<file path="src/rtl/proc_mem_arbiter.sv">
// proc_mem_arbiter: shares one single-ported memory between the fetch (imem) and data (dmem)
// ports with a single outstanding transaction and round-robin grant between simultaneous requesters.
module proc_mem_arbiter #(
    parameter int p_addr_nbits = 32,
    parameter int p_data_nbits = 32
) (
    input  logic                    clk,
    input  logic                    rst,

    input  logic                    imemreq_val,
    output logic                    imemreq_rdy,
    input  logic [p_addr_nbits-1:0] imemreq_addr,
    output logic                    imemresp_val,
    input  logic                    imemresp_rdy,
    output logic [p_data_nbits-1:0] imemresp_data,

    input  logic                    dmemreq_val,
    output logic                    dmemreq_rdy,
    input  logic                    dmemreq_type,
    input  logic [p_addr_nbits-1:0] dmemreq_addr,
    input  logic [p_data_nbits-1:0] dmemreq_wdata,
    output logic                    dmemresp_val,
    input  logic                    dmemresp_rdy,
    output logic [p_data_nbits-1:0] dmemresp_data,

    output logic                    memreq_val,
    input  logic                    memreq_rdy,
    output logic                    memreq_type,
    output logic [p_addr_nbits-1:0] memreq_addr,
    output logic [p_data_nbits-1:0] memreq_wdata,
    input  logic                    memresp_val,
    output logic                    memresp_rdy,
    input  logic [p_data_nbits-1:0] memresp_data,

    output logic [1:0]              trace_grant
);

    typedef enum logic [1:0] {IDLE, ISSUE, WAIT, DELIVER} state_t;

    state_t                  state;
    state_t                  state_next;
    logic                    own;
    logic                    last;
    logic                    grant_i;
    logic                    grant_d;
    logic                    req_type;
    logic [p_addr_nbits-1:0] req_addr;
    logic [p_data_nbits-1:0] req_wdata;
    logic [p_data_nbits-1:0] resp_buf;

    always_ff @(posedge clk or negedge rst) begin
        if (!rst) begin
            state <= IDLE;
        end else begin
            state <= state_next;
        end
    end

    // With both ports valid the one that was not served last wins; last resets to imem so dmem goes first.
    always_comb begin
        state_next   = state;
        grant_i      = 1'b0;
        grant_d      = 1'b0;
        memreq_val   = 1'b0;
        memresp_rdy  = 1'b0;
        imemresp_val = 1'b0;
        dmemresp_val = 1'b0;
        case (state)
            IDLE: begin
                grant_i = imemreq_val && (!dmemreq_val || last);
                grant_d = dmemreq_val && (!imemreq_val || !last);
                if (grant_i || grant_d) begin
                    state_next = ISSUE;
                end
            end
            ISSUE: begin
                memreq_val = 1'b1;
                if (memreq_rdy) begin
                    state_next = WAIT;
                end
            end
            WAIT: begin
                memresp_rdy = 1'b1;
                if (memresp_val) begin
                    state_next = DELIVER;
                end
            end
            DELIVER: begin
                imemresp_val = !own;
                dmemresp_val = own;
                if (own ? dmemresp_rdy : imemresp_rdy) begin
                    state_next = IDLE;
                end
            end
            default: state_next = IDLE;
        endcase
    end

    // Request fields are captured at grant so the memory sees them stable through any ISSUE stall.
    always_ff @(posedge clk or negedge rst) begin
        if (!rst) begin
            own       <= 1'b0;
            last      <= 1'b0;
            req_type  <= 1'b0;
            req_addr  <= '0;
            req_wdata <= '0;
            resp_buf  <= '0;
        end else begin
            if (grant_d) begin
                own       <= 1'b1;
                req_type  <= dmemreq_type;
                req_addr  <= dmemreq_addr;
                req_wdata <= dmemreq_wdata;
            end else if (grant_i) begin
                own       <= 1'b0;
                req_type  <= 1'b0;
                req_addr  <= imemreq_addr;
                req_wdata <= '0;
            end
            if (state == WAIT && memresp_val) begin
                resp_buf <= memresp_data;
            end
            if (state == DELIVER && state_next == IDLE) begin
                last <= own;
            end
        end
    end

    assign imemreq_rdy   = grant_i;
    assign dmemreq_rdy   = grant_d;
    assign memreq_type   = req_type;
    assign memreq_addr   = req_addr;
    assign memreq_wdata  = req_wdata;
    assign imemresp_data = resp_buf;
    assign dmemresp_data = resp_buf;
    assign trace_grant   = (state == IDLE) ? 2'b00 : {own, ~own};

endmodule

</file>
<file path="config.mk">
export PLATFORM = asap7
export DESIGN_NAME = proc_mem_arbiter
export DESIGN_NICKNAME = d
export VERILOG_FILES = /design/src/rtl/proc_mem_arbiter.sv
export SDC_FILE = /design/constraint.sdc
export NUM_CORES = 1
export LEC_CHECK = 0
export ABC_CLOCK_PERIOD_IN_PS = 197
export BUFFER_PORTS_ARGS = -buffer_cell BUFx2_ASAP7_75t_R
export CORE_MARGIN = 1.2
export CORE_UTILIZATION = 43
export CORNER = BC
export CTS_BUF_LIST = BUFx8_ASAP7_75t_R BUFx16f_ASAP7_75t_R
export CTS_CLUSTER_SIZE = 8
export DETAILED_ROUTE_END_ITERATION = 7
export GPL_TIMING_DRIVEN = 0
export PLACE_DENSITY = 0.87
export SLEW_MARGIN = 5
export SYNTH_ARGS = -nofsm -noshare
export SYNTH_HDL_FRONTEND = slang
export SYNTH_SLANG_ARGS = --single-unit
</file>
<file path="constraint.sdc">
# times in ps, capacitances in fF
create_clock -name clk -period 197 [get_ports clk]
set_clock_uncertainty 15 [all_clocks]
set_input_delay 39.4 -clock clk [delete_from_list [all_inputs] [get_ports clk]]
set_output_delay 39.4 -clock clk [all_outputs]
set_load 2 [all_outputs]
</file>
After elaboration in Yosys (flattened, before gate mapping). Cells that the tools add are included.

Bits in registers: 101. Input port bits: 137. Word-level logic and storage cells: 45. Output and inout bits: 137.

Reduce and logical (&&, ||, !) cells: 14. Bitwise logic cells: 1. Equality and inequality tests: 3. Muxes and demuxes: 20.

Operator list (number): two-way mux 32 bit (4); two-way mux 1 bit (10); two-way mux 2 bit (5); case mux 2 bit (4 select lines) (1); equality test 2 bit (second input constant) (2); logical AND 1 bit (4); logical NOT 1 bit (4); logical NOT 2 bit (2); logical OR 1 bit (3); equality test 2 x 1 -> 1 bit (second input constant) (1); nonzero test 2 bit (1); inverter 1 bit (1).

Depth between registers and ports, before layout.
Depth in word-level cells: 8. Mapped depth: 7. Mapped depth without buffers: 4.

Least setup slack after synthesis. Ideal clock, no wire load.

Path type: reg-to-output. Start: register state[0]. End: output port dmemreq_rdy. Slack: -2.0 ps. Stages on the path, launching flop included: 7. Arrival time: 144.6 ps. Required time: 142.6 ps. Path buffers: 4. Cells stage by stage: DFFASRHQNx1 > BUFx3 > NAND3x2 > AOI21x1 > BUFx3 > BUFx3 > BUFx3.

Word-level cells in the longest chain between the ends: 2.

RTL lines: from (decl) (line 40) `state_t state;`; from (signal assigned) (line 55) `state <= state_next;`; logical NOT 2 bit (line 68) `case (state)`; two-way mux 1 bit (line 68); to (decl) (line 18) `output logic dmemreq_rdy,`.

No other way between the ends.

Worst setup path in the final report.
Start: register state[0]. End: output port imemreq_rdy.

Word-level cells in the longest chain between the ends: 2.

RTL lines: logical NOT 2 bit (line 68); two-way mux 1 bit (line 68); to (decl) (line 11) `output logic imemreq_rdy,`.

No other way between the ends.

==> reports/results.ini <==
[timing]
post-route-min-period_ps=227
slew_violations=0
finalSetupViolCount=73
fin_crit_sh_pct=115
worst_slack_ps=-30.1
rsz0062_at_grt=true
slew_headroom_pct=67.5
fmax_mhz=4400
worst_pin_slew_ps=104
finalHoldViolCount=0
setup_tns_ps=-1655

[synth]
synth_area_leaders=DFFASRHQNx1 (54%), INVx1 (6.5%), AO22x1 (6.1%)
mappedNetlistArea_um2=70.6
synthMostInstantiatedCell=INVx1
async_flop_share_pct=100
yosysTopAreaCellShare_pct=54.2
synthAdderAreaFrac_pct=0
synth_xor_area_share_pct=0
synth_warnings=1
synth-simple-area-share_pct=14.9
synth_cell_types=20
syn_avg_cell_area_um2=0.143
synth_top_area_cell=DFFASRHQNx1
synth.top_cells.by_count=INVx1 (105), DFFASRHQNx1 (101), BUFx2 (57)
ys_ff_latch=101
synth_cells=495
ys_seq_area_share_pct=54.2
synth_compound_area_share_pct=17.1
synth_comb_area_leader=compound AO/OA/AOI/OAI gates
ys.flop_type=DFFASRHQNx1

[pwr]
p_leak_uw=0.0599
vdd.ir_drop.worst_mv=13.2
p_per_area_mw_per_mm2=43200

[placement]
post_dp_cell_area_um2=98.3
dp_slack_ps=-31.6
hpwl_um=1540
gp_congestion=0.571
place.port_buffers=273

[floorplan]
pin_count=274
die_w_um=15.2
rows=46
initial_core_util_pct=44.6
die_y_um=15.2
core_um2=158
dieArea_um2=232

[clocking]
clock-sinks=101
h-tree-depth=3
clock_latency_ps=42
cts_buffers=9
cts_tree=built
clk_pin_slew_ps=16
cts_root_buffer=BUFx8
clock_path_buffers=2

[routing]
viasPerCell=6.20
antenna_left=0
num_vias=6724
drtIter0Drc=163
detail_route.wl_per_cell_um=2.04
wirelength_um=2210
firstDrtPassIters=4
drc=0

[layout]
fin_nets=1124
fin_area_um2=114
syn2layout_area_growth_pct=61.2
drive_gt1_share_pct=55.2
fill_cells=692
n_antenna_cell=0

[critical_path]
r2r-start=state[0]
cp-startpoint=state[0]
critical_path_class=flip-flop to primary output
cp.arrival_ps=173
crit_required_ps=143
start_kind=flip-flop
end_kind=primary output
path_max_fanout=2

[grt]
grt_pass1_vias=6360
grt_max_degree=41
grt_overflow=0
grt_pass1_wl_um=3260
grt_usage_pct=11.1

[outcome]
failed_checks=negative setup slack
status=finished, violations left

[min_path]
hold_class=primary input to async pin

[job]
cap_violations=0

-- sequential cells by signal, summed over array words and instances, names as in the netlist --
register / flops
last: 1
dmemresp_data: 32
state: 2
memreq_addr: 32
memreq_type: 1
own: 1
memreq_wdata: 32
-- area by class of cell --
type                            instances  area, um2  area share [%]
Inverter                              105       4.71            4.14
Sequential cell                       101       38.3            33.6
Clock buffer                            9       1.57            1.38
Tap cell                               92       2.68            2.36
Tie cell                              101       4.42            3.88
Timing Repair Buffer                  382       31.2            27.4
Multi-Input combinational cell        221       23.8            20.9
Buffer                                 66       6.71            5.89
Clock inverter                          7      0.510           0.448
-- path summary, 6_finish.rpt --
| kind | endpoint | slack, ps | cells past startpoint |
|---|---|---|---|
| min reg2reg | memreq_wdata[26] | 31 | 2 |
| max | imemreq_rdy | -30 | 5 |
| min in group clk | dmemresp_data[0] | 2 | 4 |
| max reg2reg | memreq_addr[0] | -29 | 9 |
| max in group asynchronous | dmemresp_data[18] | 65 | 4 |
| min | memreq_wdata[7] | 2 | 2 |
-- layer usage --
metal  GRT usage (%)  routed length, um  share of wire, %  vias up
M1                 -                  -                 -     2475
M7                 0                  0                 0        -
M3              22.3               1050                48      649
M6                 0                  0                 0        0
M2              22.4                675                31     3455
M5              3.83                138               6.2        0
M4              5.97                345                16      145
-- cell usage in the layout, fill, tap and decap left out --
master,instances
AND2x2,3
AND2x4,4
AND3x1,1
AND3x4,1
AO21x1,34
AO22x2,33
AOI21x1,3
BUFx12f,6
BUFx16f,2
BUFx2,370
BUFx3,25
BUFx4f,1
BUFx6f,44
BUFx8,9
DFFASRHQNx1,101
INVx1,104
INVx2,2
INVx3,2
INVx5,4
NAND2x1,1
NAND3x2,1
NOR2x1,29
NOR2x2,5
OA211x2,33
OA21x2,3
OAI21x1,2
OAI22x1,1
OR3x1,35
OR4x1,32
TIEHIx1,101
-- kinds of logic after synthesis --
family                 Yosys count
AOI/OAI and AO/OA              108
other                            1
and+or+nand+nor                112
DFF                            101
buffers and inverters          173
-- worst max-delay path, stage by stage, from the launching register on --
cell	delay, ps
DFFASRHQNx1	43
BUFx6f	17
BUFx6f	14
AND2x4	14
OA211x2	28
BUFx6f	14
-- metrics by stage --
step           std cells  util [%]  total power [uW]  hold WS [ps]
2_1_floorplan        595         -              3010          7.50
3_3_place_gp         960      61.7              3790          30.9
3_5_place_dp         962      62.1              3820          31.1
4_1_cts             1076      70.8              4800          1.49
5_1_grt             1084      71.9              5080         0.383
6_report            1084      71.9              4920          2.02
-- power breakdown --
part           switching [uW]  internal, uW  total [uW]
logic                    1360          1620        2980
registers                 173          1270        1450
clock network             274           225         499
total                    1810          3120        4920
-- repair_timing --
item,CTS,global route
gates cloned,11,3
hold buffers,65,0
gates resized for setup,145,29
pin swaps,63,19
endpoints found under the setup margin,79,103
endpoints found under the hold margin,89,0
setup buffers,23,7
Note: power is estimated with default switching activity, not from simulation.
